`src/rtl/cnn_relu_pool.sv`:
```
// 2x2 stride-1 max pool over a 3x3 two-channel frame with shift/saturate requantization.
// Define CNN_POOL_RELU_EN to clamp pixels at zero before pooling (unsigned 0..255 outputs).
module cnn_relu_pool #(
   parameter int unsigned SHIFT = 2
) (
   input  logic        clk,
   input  logic        reset,
   input  logic        in_valid,
   output logic        in_ready,
   input  logic [11:0] in_data1,
   input  logic [11:0] in_data2,
   input  logic        in_last,
   output logic        out_valid,
   input  logic        out_ready,
   output logic [8:0]  out_data1,
   output logic [8:0]  out_data2,
   output logic        out_last,
   output logic        frame_err,
   output logic [7:0]  frame_cnt
);

   localparam int unsigned PW   = 12;
   localparam int unsigned OW   = 9;
   localparam int unsigned NPIX = 9;
   localparam int unsigned CW   = 8;

   localparam logic signed [PW-1:0] OUT_MAX = 12'sd255;
`ifdef CNN_POOL_RELU_EN
   localparam logic signed [PW-1:0] OUT_MIN = 12'sd0;
`else
   localparam logic signed [PW-1:0] OUT_MIN = -12'sd256;
`endif

   typedef enum logic {LOAD, EMIT} state_t;

   state_t                r_state, w_state_nxt;
   logic [3:0]            r_pix_cnt, w_pix_nxt;
   logic [1:0]            r_win, w_win_nxt;
   logic signed [PW-1:0]  r_buf1 [NPIX];
   logic signed [PW-1:0]  r_buf2 [NPIX];
   logic [OW-1:0]         r_data1, r_data2, w_data1_nxt, w_data2_nxt;
   logic                  r_err, w_err_nxt;
   logic [CW-1:0]         r_fcnt, w_fcnt_nxt;
   logic [1:0]            w_sel_win;
   logic [3:0]            w_base;
   logic [OW-1:0]         w_q1, w_q2;

   function automatic logic signed [PW-1:0] relu(input logic signed [PW-1:0] p);
`ifdef CNN_POOL_RELU_EN
      return p[PW-1] ? '0 : p;
`else
      return p;
`endif
   endfunction

   function automatic logic signed [PW-1:0] max4(input logic signed [PW-1:0] a, b, c, d);
      logic signed [PW-1:0] m;
      m = a;
      if (b > m) m = b;
      if (c > m) m = c;
      if (d > m) m = d;
      return m;
   endfunction

   function automatic logic [OW-1:0] requant(input logic signed [PW-1:0] m);
      logic signed [PW-1:0] s;
      s = m >>> SHIFT;
      if (s > OUT_MAX)      return OW'(OUT_MAX);
      else if (s < OUT_MIN) return OW'(OUT_MIN);
      else                  return OW'(s);
   endfunction

   // Window whose result is loaded next: window 0 when a frame completes, else the following one.
   always_comb begin
      w_sel_win = (r_state == EMIT) ? 2'(r_win + 2'd1) : 2'd0;
      case (w_sel_win)
         2'd0:    w_base = 4'd0;
         2'd1:    w_base = 4'd1;
         2'd2:    w_base = 4'd3;
         default: w_base = 4'd4;
      endcase
      w_q1 = requant(max4(relu(r_buf1[w_base]),        relu(r_buf1[w_base + 4'd1]),
                          relu(r_buf1[w_base + 4'd3]), relu(r_buf1[w_base + 4'd4])));
      w_q2 = requant(max4(relu(r_buf2[w_base]),        relu(r_buf2[w_base + 4'd1]),
                          relu(r_buf2[w_base + 4'd3]), relu(r_buf2[w_base + 4'd4])));
   end

   always_comb begin
      w_state_nxt = r_state;
      w_pix_nxt   = r_pix_cnt;
      w_win_nxt   = r_win;
      w_data1_nxt = r_data1;
      w_data2_nxt = r_data2;
      w_err_nxt   = 1'b0;
      w_fcnt_nxt  = r_fcnt;
      case (r_state)
         LOAD: begin
            if (in_valid) begin
               if (r_pix_cnt == 4'd8) begin
                  // Window 0 never touches pixel 8, so it is ready on this cycle.
                  w_state_nxt = EMIT;
                  w_win_nxt   = 2'd0;
                  w_pix_nxt   = 4'd0;
                  w_data1_nxt = w_q1;
                  w_data2_nxt = w_q2;
                  w_err_nxt   = ~in_last;
               end else if (in_last) begin
                  w_err_nxt = 1'b1;
                  w_pix_nxt = 4'd0;
               end else begin
                  w_pix_nxt = r_pix_cnt + 4'd1;
               end
            end
         end
         EMIT: begin
            if (out_ready) begin
               if (r_win == 2'd3) begin
                  w_state_nxt = LOAD;
                  w_fcnt_nxt  = r_fcnt + 8'd1;
               end else begin
                  w_win_nxt   = r_win + 2'd1;
                  w_data1_nxt = w_q1;
                  w_data2_nxt = w_q2;
               end
            end
         end
         default: w_state_nxt = LOAD;
      endcase
   end

   always_ff @(posedge clk) begin
      if (reset) begin
         r_state   <= LOAD;
         r_pix_cnt <= 4'd0;
         r_win     <= 2'd0;
         r_data1   <= '0;
         r_data2   <= '0;
         r_err     <= 1'b0;
         r_fcnt    <= '0;
      end else begin
         r_state   <= w_state_nxt;
         r_pix_cnt <= w_pix_nxt;
         r_win     <= w_win_nxt;
         r_data1   <= w_data1_nxt;
         r_data2   <= w_data2_nxt;
         r_err     <= w_err_nxt;
         r_fcnt    <= w_fcnt_nxt;
      end
   end

   // Pixel buffer is deliberately left out of reset.
   always_ff @(posedge clk) begin
      if (r_state == LOAD && in_valid && !reset) begin
         r_buf1[r_pix_cnt] <= in_data1;
         r_buf2[r_pix_cnt] <= in_data2;
      end
   end

   assign in_ready  = (r_state == LOAD);
   assign out_valid = (r_state == EMIT);
   assign out_last  = (r_state == EMIT) && (r_win == 2'd3);
   assign out_data1 = r_data1;
   assign out_data2 = r_data2;
   assign frame_err = r_err;
   assign frame_cnt = r_fcnt;

endmodule

```
`config.mk`:
```
export PLATFORM = ihp-sg13g2
export DESIGN_NAME = cnn_relu_pool
export DESIGN_NICKNAME = d
export VERILOG_FILES = /design/src/rtl/cnn_relu_pool.sv
export SDC_FILE = /design/constraint.sdc
export NUM_CORES = 1
export LEC_CHECK = 0
export ABC_AREA = 1
export ABC_CLOCK_PERIOD_IN_PS = 3900
export BUFFER_PORTS_ARGS = -buffer_cell sg13g2_buf_2
export CAP_MARGIN = 20
export CORE_MARGIN = 20
export CORE_UTILIZATION = 35
export DETAILED_ROUTE_END_ITERATION = 16
export GPL_ROUTABILITY_DRIVEN = 0
export GPL_TIMING_DRIVEN = 0
export HOLD_SLACK_MARGIN = 0.06
export PLACE_DENSITY = 0.56
export SLEW_MARGIN = 20
export SYNTH_ARGS = -nofsm -noshare
export SYNTH_HDL_FRONTEND = slang
export SYNTH_SLANG_ARGS = --single-unit
```
`constraint.sdc`:
```
create_clock -name clk -period 3.9 [get_ports clk]
set_clock_uncertainty 0.1 [all_clocks]
set_input_delay 0.975 -clock clk [delete_from_list [all_inputs] [get_ports clk]]
set_output_delay 0.975 -clock clk [all_outputs]
set_load 0.02 [all_outputs]
```
==> results of run 1 <==
[power groups by stage]
stage               logic, W  registers [W]  clock network (W)
detailed placement   0.00195        0.00394                  0
global route         0.00268        0.00393            0.00251
global placement     0.00189        0.00394                  0
floorplan            0.00153        0.00389                  0
CTS                  0.00224        0.00392            0.00242
finish               0.00244        0.00392            0.00242
[sequential cells by signal, indices dropped and copies added (netlist names)]
signal	flops
r_pix_cnt	4
frame_err	1
frame_cnt	8
out_data1	9
out_valid	1
r_buf2	108
r_win	2
out_data2	9
r_buf1	108
[critical path, delay by kind of cell, from the launching register on]
family | cells | cell delay, ps
DFF | 1 | 190
buffers and inverters | 19 | 1630
AOI/OAI and AO/OA | 9 | 1060
and+or+nand+nor | 20 | 1640
[worst max path at each step]
stage                          from           end  slack, ps  depth (start not counted)
after global routing      out_valid  out_data1[2]      -1120                         50
final                      r_win[1]  out_data1[2]       -880                         48
after floorplan           out_valid  out_data1[3]          2                         47
after CTS                  r_win[1]  out_data1[2]       -750                         49
after global placement    out_valid  out_data1[2]       -640                         46
after detailed placement  out_valid  out_data1[2]      -2780                         53
[logic make-up after synthesis]
kind of cell	share of synthesized area (%)
AOI/OAI and AO/OA	19.5
xor gates and xnor gates	0.201
buffers and inverters	13.4
DFF	42.3
other	0.0251
and+or+nand+nor	24.5
[what timing repair did]
| item | 4_1_cts | 5_1_grt |
|---|---|---|
| hold endpoints to repair | 0 | 0 |
| gates resized for setup | 198 | 62 |
| pin swaps | 82 | 65 |
| setup endpoints to repair | 18 | 16 |
| setup buffers | 211 | 38 |
| cloned | 0 | 0 |
[area by class of cell]
| type | instances | area share [%] |
|---|---|---|
| plain buffers | 140 | 7.10 |
| clock buffers | 42 | 5.08 |
| inverters | 218 | 3.38 |
| multi-input cells | 1443 | 35.0 |
| flip-flops and latches | 250 | 32.6 |
| tie cells | 250 | 4.83 |
| repair buffers | 424 | 12.0 |
[metrics by stage]
step / hold WS (ps) / cell area, um^2 / power (W) / TNS, ps / cells
global route: 200 / 37500 / 0.00913 / -16120 / 2767
floorplan: 166 / 30700 / 0.00542 / 0 / 2308
global placement: 175 / 31300 / 0.00582 / -8620 / 2365
CTS: 188 / 37000 / 0.00857 / -9690 / 2744
detailed placement: 180 / 32200 / 0.00589 / -42410 / 2500
finish: 188 / 37500 / 0.00877 / -11770 / 2767
[cells in the final DEF, fill, tap and decap left out, drive strengths merged, types with 67 or more instances in the layout]
cell / synthesis / final
buf: 147 / 606
nand2: 542 / 542
o21ai: 365 / 365
tiehi: 1 / 250
dfrbpq: 250 / 250
inv: 218 / 218
nor2: 120 / 120
a21oi: 104 / 104
nand3: 81 / 81
a22oi: 67 / 67
[routing by layer]
layer	GRT usage [%]	part of all wire [%]	vias up
Metal1	-	-	8145
Metal2	24.8	42	7843
Metal3	19.8	47	949
Metal4	1.71	9.6	84
Metal5	0.108	0.86	-
==> impl_metrics.csv, run 1 <==
group,metric,value,unit
outcome,outcome,"finished with violations",
outcome,failed_checks,"setup timing",
power,p_seq_share,44.7,%
power,switching_share,26.5,%
power,p_int,0.00645,W
cts,cts_tree,"built",
drt,detail_route.wl_per_cell,34.5,um
synthesis,yosys-top-cells-count,"nand2_1 (470), o21ai_1 (365), dfrbpq_1 (250), inv_1 (207), nor2_1 (107)",
placed_design,pre_cts_ws,-2780,ps
drt,route.antenna.remaining_nets,0,
cts,numCtsBuffers,41,
timing,slew_viol_final,0,
synthesis,netlist_area,28900,um^2
critical_path,cpMaxStageDelayCell,"o21ai_1",
power,power_density,234,nW/um^2
power,ir_worst_vdd,10.9,mV
placed_design,place.port_buffers,57,
drt,detail_route.iter0.violations,1457,
drt,finalWirelength,95.4,mm
timing,post-route-min-period,4780,ps
timing,rsz_0062_raised_after_global_routing,"true",
final_layout,areaGrowthSynthToFinish,29.7,%
final_layout,nets,2797,
drt,detailed_route_drc_error_count,0,
floorplan,floorplan.io_pins,59,
critical_path,setup.worst_path.start_class,"flip-flop",
synthesis,ys_top_cells_by_area,"dfrbpq_1 (42%), nand2_1 (12%), o21ai_1 (11%)",
worst_hold_path,timing.hold.worst_path_depth,2,
global_route,grt_start_max_net_pins,9,
synthesis,yosys.area.top_type,"dfrbpq_1",
synthesis,synth_cell_type_count,38,
critical_path,crit_path_frequent_cell,"nand2_2",
drt,metal3RoutedLength,44.9,mm
floorplan,coreArea,81400,um^2
cts,cts.htree.levels,3,
global_route,grt.total_usage,11.4,%
timing,setup_ws,-876,ps
timing,final.period_utilization,122,%
timing,maxClockFrequency,209,MHz
drt,drt_via_density,6.15,
cts,cts.clk_slew.worst_paths,30,ps
critical_path,cp_max_fo,8,
cts,tritoncts_num_sinks,250,
global_route,antenna_found_initial,0,
placed_design,dp.final_hpwl,74.5,mm
synthesis,yosys_most_used_dff,"dfrbpq_1",
cts,cts_root_buf,"buf_16",
critical_path,arrival,4810,ps
critical_path,end_kind,"flip-flop",
critical_path,reg2reg_depth,48,
final_layout,antenna_cells_inserted,0,
power,power_frac_clock,27.5,%
critical_path,critical_path.max_stage_delay,210,ps
final_layout,seq_area,12300,um^2
drt,metal4RoutedLength,9.14,mm
critical_path,critical_path_required,3940,ps
critical_path,critical_path_class,"flip-flop to flip-flop",
flow_run,drv_cap,0,
floorplan,fp.dieH,327,um
final_layout,fillCellCount,5002,
cts,max-clock-path-buffers,3,
drt,num_vias,17000,
timing,timing.max_slew.rel_slack,84.7,%
floorplan,tapCellCount,0,
cts,clock_latency,270,ps
power,net_switching_power_figure,0.00233,W
drt,metal2_layer_wirelength_in_the_final_routing,40.5,mm
final_layout,area_of_the_multi_input_gates,13100,um^2
global_route,grt_overflow,0,
synthesis,yosys_register_bits,250,
global_route,grt_pass1_vias,16600,
synthesis,most_frequently_used_cell_type_in_the_post_synthesis_netlist,"nand2_1",
timing,drv_fanout,0,
final_layout,drive_gt1_share,16.6,%
floorplan,row_count,75,
worst_hold_path,hold_path_end,"r_buf2[2][8]",
critical_path,timing.rr.end,"out_data1[2]",
timing,report.final.setup_viol,16,
cts,postCtsHoldBufs,0,
synthesis,warnings_from_yosys,1,
timing,max_slew.worst_pin.slew,383,ps
floorplan,design.die.area,107000,um^2
final_layout,final_core_density,46.1,%
worst_hold_path,hold_path_class,"flip-flop to flip-flop",
global_route,global_route_wire_length_before_repair,134,mm
worst_hold_path,hold_path.startpoint,"r_buf2[2][8]",
floorplan,dieWidth,327,um
power,pwr-share-comb,27.8,%
synthesis,synth_largest_type_area_fraction,42.3,%
timing,final_hold_viol_count,0,
drt,drt_pre_antenna_iters,5,
critical_path,startpoint_of_the_worst_slack_reg_to_reg_timing_path,"r_win[1]",
synthesis,syn_avg_cell_area,14.0,um^2
critical_path,reg2reg_setup_slack,-880,ps
floorplan,initial_core_util,35.5,%
synthesis,synth.yosys.seq_area_share,42.3,%
synthesis,postSynthCellCount,2059,
power,cellLeakagePower,2980,nW
No activity file was read; power rests on OpenSTA's default activity.
==> run 2: changes to the inputs <==
- CORE_UTILIZATION: 35 -> 57
- PLACE_DENSITY: 0.56 -> 0.82
==> run 2 against run 1 <==
  * The flow still finishes with violations (setup timing)
  * Non-clock buffer count shrank 13
  * Critical path depth is the same
  * Worst hold slack improved by 1.2 ps
  * Die area decreased by 34%
  * Sequential share of layout area grew 0.41 points
  * Cell count down 0.47%
  * Wire length shrank 2.8%
  * Sequential power hardly changed
  * Critical endpoint is now out_data1[1]
  * Largest cell class unchanged
==> impl_metrics.csv, run 2 (synthesis gave the netlist of run 1 again) <==
group,metric,value,unit
placed_design,dp.final_hpwl,67.3,mm
cts,tritoncts_num_sinks,250,
drt,finalWirelength,92.7,mm
power,switching_share,27.4,%
drt,num_vias,18100,
power,net_switching_power_figure,0.00238,W
power,power_density,235,nW/um^2
worst_hold_path,hold_path_class,"flip-flop to flip-flop",
global_route,grt.total_usage,16.8,%
global_route,antenna_found_initial,0,
timing,setup_ws,-845,ps
drt,detailed_route_drc_error_count,0,
critical_path,critical_path.max_stage_delay,200,ps
critical_path,critical_path_required,3980,ps
critical_path,critical_path_class,"flip-flop to flip-flop",
final_layout,layout.cells.most_common,"nand2_1",
critical_path,crit_path_frequent_cell,"nand2_2",
floorplan,design.die.area,70400,um^2
placed_design,place.port_buffers,57,
floorplan,tapCellCount,0,
global_route,grt_overflow,0,
final_layout,final_cell_mix,"nand2_1 (439), o21ai_1 (365), buf_1 (344), tiehi (250), dfrbpq_1 (247)",
cts,cts.htree.levels,3,
critical_path,reg2reg_depth,48,
critical_path,reg2reg_setup_slack,-840,ps
cts,cts.clk_slew.worst_paths,30,ps
floorplan,coreArea,49400,um^2
drt,metal3RoutedLength,39.1,mm
critical_path,timing.rr.end,"out_data1[1]",
timing,report.final.setup_viol,16,
timing,rsz_0062_raised_after_global_routing,"true",
cts,clock_latency,300,ps
cts,numCtsBuffers,41,
floorplan,dieWidth,265,um
outcome,failed_checks,"setup timing",
final_layout,nets,2784,
power,cellLeakagePower,1080,nW
final_layout,fin_cells,2754,
floorplan,initial_core_util,58.6,%
critical_path,end_kind,"flip-flop",
drt,drt_pre_antenna_iters,5,
power,ir_worst_vdd,9.96,mV
power,power_frac_clock,25.2,%
cts,max-clock-path-buffers,3,
timing,post-route-min-period,4740,ps
final_layout,antenna_cells_inserted,0,
floorplan,floorplan.io_pins,59,
timing,timing.max_slew.rel_slack,84.0,%
drt,topRoutingLayerUsed,"Metal5",
critical_path,cp_max_fo,8,
drt,route.antenna.remaining_nets,0,
critical_path,startpoint_of_the_worst_slack_reg_to_reg_timing_path,"r_win[1]",
critical_path,setup.worst_path.start_class,"flip-flop",
placed_design,place.detailed.instances,2500,
timing,max_slew.worst_pin.slew,400,ps
power,p_seq_share,45.1,%
global_route,grt_pass1_vias,17000,
timing,final.period_utilization,122,%
final_layout,final_core_density,75.1,%
timing,final_hold_viol_count,0,
cts,cts_tree,"built",
floorplan,row_count,58,
power,p_int,0.00631,W
final_layout,areaGrowthSynthToFinish,28.2,%
drt,detail_route.iter0.violations,2056,
critical_path,arrival,4820,ps
critical_path,cpMaxStageDelayCell,"dfrbpq_2",
drt,drt_via_density,6.59,
final_layout,reg_top3,"r_buf1 (108), r_buf2 (108)",
floorplan,fp.dieH,265,um
global_route,global_route_wire_length_before_repair,131,mm
global_route,grt_start_max_net_pins,9,
flow_run,drv_cap,0,
timing,timing.setup.tns,-13200,ps
drt,metal4RoutedLength,15.4,mm
drt,detail_route.wl_per_cell,33.7,um
final_layout,drive_gt1_share,16.8,%
worst_hold_path,hold_path.startpoint,"r_buf2[8][1]",
worst_hold_path,hold_path_end,"r_buf2[8][1]",
drt,metal2_layer_wirelength_in_the_final_routing,35.6,mm
cts,postCtsHoldBufs,0,
timing,slew_viol_final,0,
timing,drv_fanout,0,
placed_design,pre_cts_ws,-2600,ps
cts,cts_root_buf,"buf_8",
worst_hold_path,timing.hold.worst_path_depth,2,
power,pwr-share-comb,29.7,%
outcome,outcome,"finished with violations",
timing,maxClockFrequency,211,MHz
## run 2: changes by cell type in the layout (fill, tap and decap cells not counted), moves of 4 or more
cell / change
buf_1: -13
nand2_1: -5
buf_4: -4
buf_8: +12
nor3_2: -4
buf_16: -14
nand2_2: +5
nor3_1: +4
buf_2: +6
## run 2: cell type report
type / instances / area [um^2]
fillers: 2062 / 12300
repair buffers: 415 / 4410
multi-input cells: 1443 / 13100
plain buffers: 136 / 2500
inverters: 218 / 1270
tie cells: 250 / 1810
flip-flops and latches: 250 / 12300
clock buffers: 42 / 1710
## run 2: how the worst max path moves through the flow
| stage | from | to | slack (ps) | cells after the start |
|---|---|---|---|---|
| global route | out_valid | out_data1[1] | -1050 | 51 |
| floorplan | out_valid | out_data1[3] | 2 | 47 |
| detailed placement | out_valid | out_data1[3] | -2600 | 51 |
| CTS | out_valid | out_data1[2] | -680 | 51 |
| global placement | out_valid | out_data1[2] | -510 | 46 |
| finish | r_win[1] | out_data1[1] | -840 | 48 |
## run 2: what timing repair did
item,in CTS,in global routing
pin swaps,97,66
setup buffers,195,48
resized for setup,208,61
endpoints found under the setup margin,18,16
gates cloned,0,0
## run 2: layer usage
metal   up-vias  track usage [%]
Metal5        -            0.914
Metal4      208             5.12
Metal3     1805             26.7
Metal2     8009             35.9
Metal1     8121                -
## run 2: power groups by stage
stage	clock (W)	combinational [W]	sequential, W
CTS	0.00217	0.00232	0.00391
detailed placement	0	0.00192	0.00394
global route	0.00227	0.00276	0.00393
floorplan	0	0.00153	0.00389
finish	0.00219	0.00259	0.00392
global placement	0	0.00183	0.00393
## run 2: per-stage QoR
stage / hold slack (ps) / power, W / instance area (um^2)
2_1_floorplan: 166 / 0.00542 / 30700
3_3_place_gp: 175 / 0.00576 / 31300
3_5_place_dp: 181 / 0.00586 / 32200
4_1_cts: 189 / 0.00840 / 36600
5_1_grt: 203 / 0.00896 / 37100
6_report: 190 / 0.00870 / 37100
## run 2: worst max-delay path, delay by kind of cell, from the launching register on
kind	cells	cell delay, ps
AND/OR/NAND/NOR	22	1760
buffers and inverters	19	1730
AO/OA/AOI/OAI	7	820
flip-flops	1	200
==> run 3: changes to the inputs <==
- ABC_AREA: 1 -> unset
==> run 3 against run 2 <==
  * The run still ends with setup timing unresolved
  * Synthesized cell count grew 3.1%
  * Maximum frequency fell by 4.4%
  * Register-to-register slack got worse by 220 ps
  * Largest cell class unchanged
  * Critical endpoint is now out_data2[5]
  * Count of clock-buffer cells in the layout unchanged
  * Utilization fell by 1.6 points
  * Area after synthesis up 14%
  * Die area up 12%
  * First-iteration DRC count up 24%
==> impl_metrics.csv, run 3 <==
group,metric,value,unit
critical_path,critical_path_class,"flip-flop to flip-flop",
global_route,global_route_wire_length_before_repair,153,mm
global_route,grt_pass1_vias,18500,
timing,fin_hold_ws,207,ps
power,net_switching_power_figure,0.00201,W
drt,detail_route.wl_per_cell,39.0,um
global_route,grt_overflow,0,
power,ir_worst_vdd,4.65,mV
timing,report.final.setup_viol,16,
worst_hold_path,hold_path.startpoint,"out_data1[8]",
critical_path,timing.critical_path.max_delay_family,"compound AO/OA/AOI/OAI gates",
power,switching_share,24.7,%
cts,max-clock-path-buffers,3,
placed_design,dp.final_hpwl,76.3,mm
cts,numCtsBuffers,41,
synthesis,yosys_most_used_dff,"dfrbpq_1",
drt,route.antenna.remaining_nets,0,
drt,num_vias,19900,
floorplan,floorplan.io_pins,59,
floorplan,dieWidth,280,um
synthesis,warnings_from_yosys,1,
timing,timing.max_slew.rel_slack,81.1,%
synthesis,syn_avg_cell_area,15.5,um^2
cts,postCtsHoldBufs,0,
placed_design,place.port_buffers,32,
outcome,failed_checks,"setup timing",
floorplan,row_count,62,
timing,post-route-min-period,4960,ps
critical_path,cp.buffers_inverters,16,
critical_path,critical_path.max_stage_delay,240,ps
critical_path,cpMaxStageDelayCell,"a221oi_1",
final_layout,nets,2770,
critical_path,crit_path_frequent_cell,"buf_16",
floorplan,fp.dieH,280,um
final_layout,areaGrowthSynthToFinish,25.7,%
drt,metal2_layer_wirelength_in_the_final_routing,41.8,mm
final_layout,reg_top3,"r_buf1 (108), r_buf2 (108)",
timing,max_slew.worst_pin.slew,475,ps
final_layout,antenna_cells_inserted,0,
critical_path,arrival,5030,ps
power,p_seq_share,46.2,%
final_layout,final_cell_mix,"buf_1 (346), mux2_1 (269), tiehi (250), dfrbpq_1 (248), o21ai_1 (247)",
worst_hold_path,timing.hold.worst_path_depth,2,
global_route,grt.total_usage,17.5,%
worst_hold_path,hold_path_end,"out_data1[8]",
floorplan,tapCellCount,0,
timing,drv_fanout,0,
cts,cts.clk_slew.worst_paths,20,ps
floorplan,initial_core_util,58.5,%
critical_path,reg2reg_setup_slack,-1060,ps
power,p_int,0.00614,W
synthesis,netlist_area,32900,um^2
final_layout,drive_gt1_share,14.4,%
timing,setup_ws,-1060,ps
drt,detail_route.iter0.violations,2549,
drt,finalWirelength,107,mm
critical_path,end_kind,"flip-flop",
global_route,antenna_found_initial,0,
floorplan,design.die.area,78500,um^2
floorplan,coreArea,56200,um^2
drt,metal3RoutedLength,42.6,mm
synthesis,most_frequently_used_cell_type_in_the_post_synthesis_netlist,"mux2_1",
timing,slew_viol_final,0,
drt,detailed_route_drc_error_count,0,
cts,cts.htree.levels,3,
synthesis,ys_top_cells_by_area,"dfrbpq_1 (37%), mux2_1 (15%), o21ai_1 (6.8%)",
critical_path,reg2reg_depth,36,
timing,maxClockFrequency,202,MHz
flow_run,drv_cap,0,
global_route,grt_start_max_net_pins,9,
critical_path,startpoint_of_the_worst_slack_reg_to_reg_timing_path,"r_win[1]",
synthesis,synth.yosys.seq_area_share,37.2,%
outcome,outcome,"finished with violations",
critical_path,cp_max_fo,6,
drt,drt_via_density,7.26,
worst_hold_path,hold_path_class,"flip-flop to flip-flop",
power,cellLeakagePower,1300,nW
power,power_density,197,nW/um^2
critical_path,critical_path_required,3970,ps
synthesis,postSynthCellCount,2123,
timing,final.period_utilization,127,%
critical_path,setup.worst_path.start_class,"flip-flop",
synthesis,synth_largest_type_area_fraction,37.2,%
drt,topRoutingLayerUsed,"Metal5",
placed_design,pre_cts_ws,-3660,ps
synthesis,synth_cell_type_count,40,
drt,metal4RoutedLength,20.2,mm
cts,tritoncts_num_sinks,250,
critical_path,timing.rr.end,"out_data2[5]",
cts,clock_latency,300,ps
timing,final_hold_viol_count,0,
final_layout,layout.cells.most_common,"buf_1",
power,power_frac_clock,26.8,%
synthesis,yosys_register_bits,250,
synthesis,yosys-top-cells-count,"mux2_1 (275), dfrbpq_1 (250), o21ai_1 (247), nand2_1 (168), buf_1 (167)",
timing,rsz_0062_raised_after_global_routing,"true",
cts,cts_tree,"built",
synthesis,yosys.area.top_type,"dfrbpq_1",
power,pwr-share-comb,26.9,%
cts,cts_root_buf,"buf_8",
drt,drt_pre_antenna_iters,5,
[run 3: power by group through the flow]
stage          Sequential [W]  Combinational, W  Clock (W)
2_1_floorplan         0.00374           0.00143          0
3_3_place_gp          0.00378           0.00169          0
3_5_place_dp          0.00379           0.00177          0
4_1_cts               0.00376           0.00203    0.00216
5_1_grt               0.00378           0.00232    0.00226
6_report              0.00377           0.00220    0.00219
[run 3: metal layers]
layer	global-route usage (%)	vias up
Metal1	-	8562
Metal2	38.6	8988
Metal5	0.588	-
Metal4	7.11	261
Metal3	25.8	2083
[run 3: area by class of cell]
class                      instances  area [um^2]
buffer                           276         3560
clock buffer                      42         1710
fill                            2306        14900
inverter                          63          363
multi-input combinational       1519        17200
sequential                       250        12300
tie                              250         1810
timing repair buffer             340         4410
[run 3: worst max-delay path by stage]
stage | from | to | depth (start not counted)
5_1_grt | r_win[1] | out_data2[3] | 36
2_1_floorplan | r_win[0] | out_data2[2] | 31
6_report | r_win[1] | out_data2[5] | 36
4_1_cts | r_win[0] | out_data2[5] | 35
3_3_place_gp | out_valid | out_data1[5] | 25
3_5_place_dp | r_win[0] | out_data1[2] | 40
[run 3: what timing repair did]
item	4_1_cts	5_1_grt
resized for setup	354	14
endpoints found under the setup margin	28	16
pin swaps	84	41
setup buffers	145	24
gates cloned	0	0
hold endpoints to repair	0	0
[run 3: kinds of logic (layout without fill, tap and decap cells)]
group,count (synthesis),count (layout),share of synthesized area (%)
compound gates,530,530,16.8
xor+xnor,39,39,1.72
buf+inv,353,721,11.0
flops,250,250,37.2
mux,283,283,15.7
other cells,1,250,0.0221
simple gates,667,667,17.6
[run 3: through the flow]
step,total power [W],cells,utilization [%],TNS [ps],instance area [um^2]
2_1_floorplan,0.00517,2372,-,0,34700
3_3_place_gp,0.00546,2404,62.2,-11350,35000
3_5_place_dp,0.00555,2549,64.1,-66460,36000
4_1_cts,0.00795,2724,73.3,-9940,41200
5_1_grt,0.00835,2740,73.5,-16650,41400
6_report,0.00815,2740,73.5,-14800,41400
[run 3: worst register-to-register path: cells and delay by family (launching register included)]
kind | cells | stage delay [ps]
compound gates | 14 | 2100
buf+inv | 16 | 1510
flops | 1 | 180
mux | 3 | 520
simple gates | 3 | 440
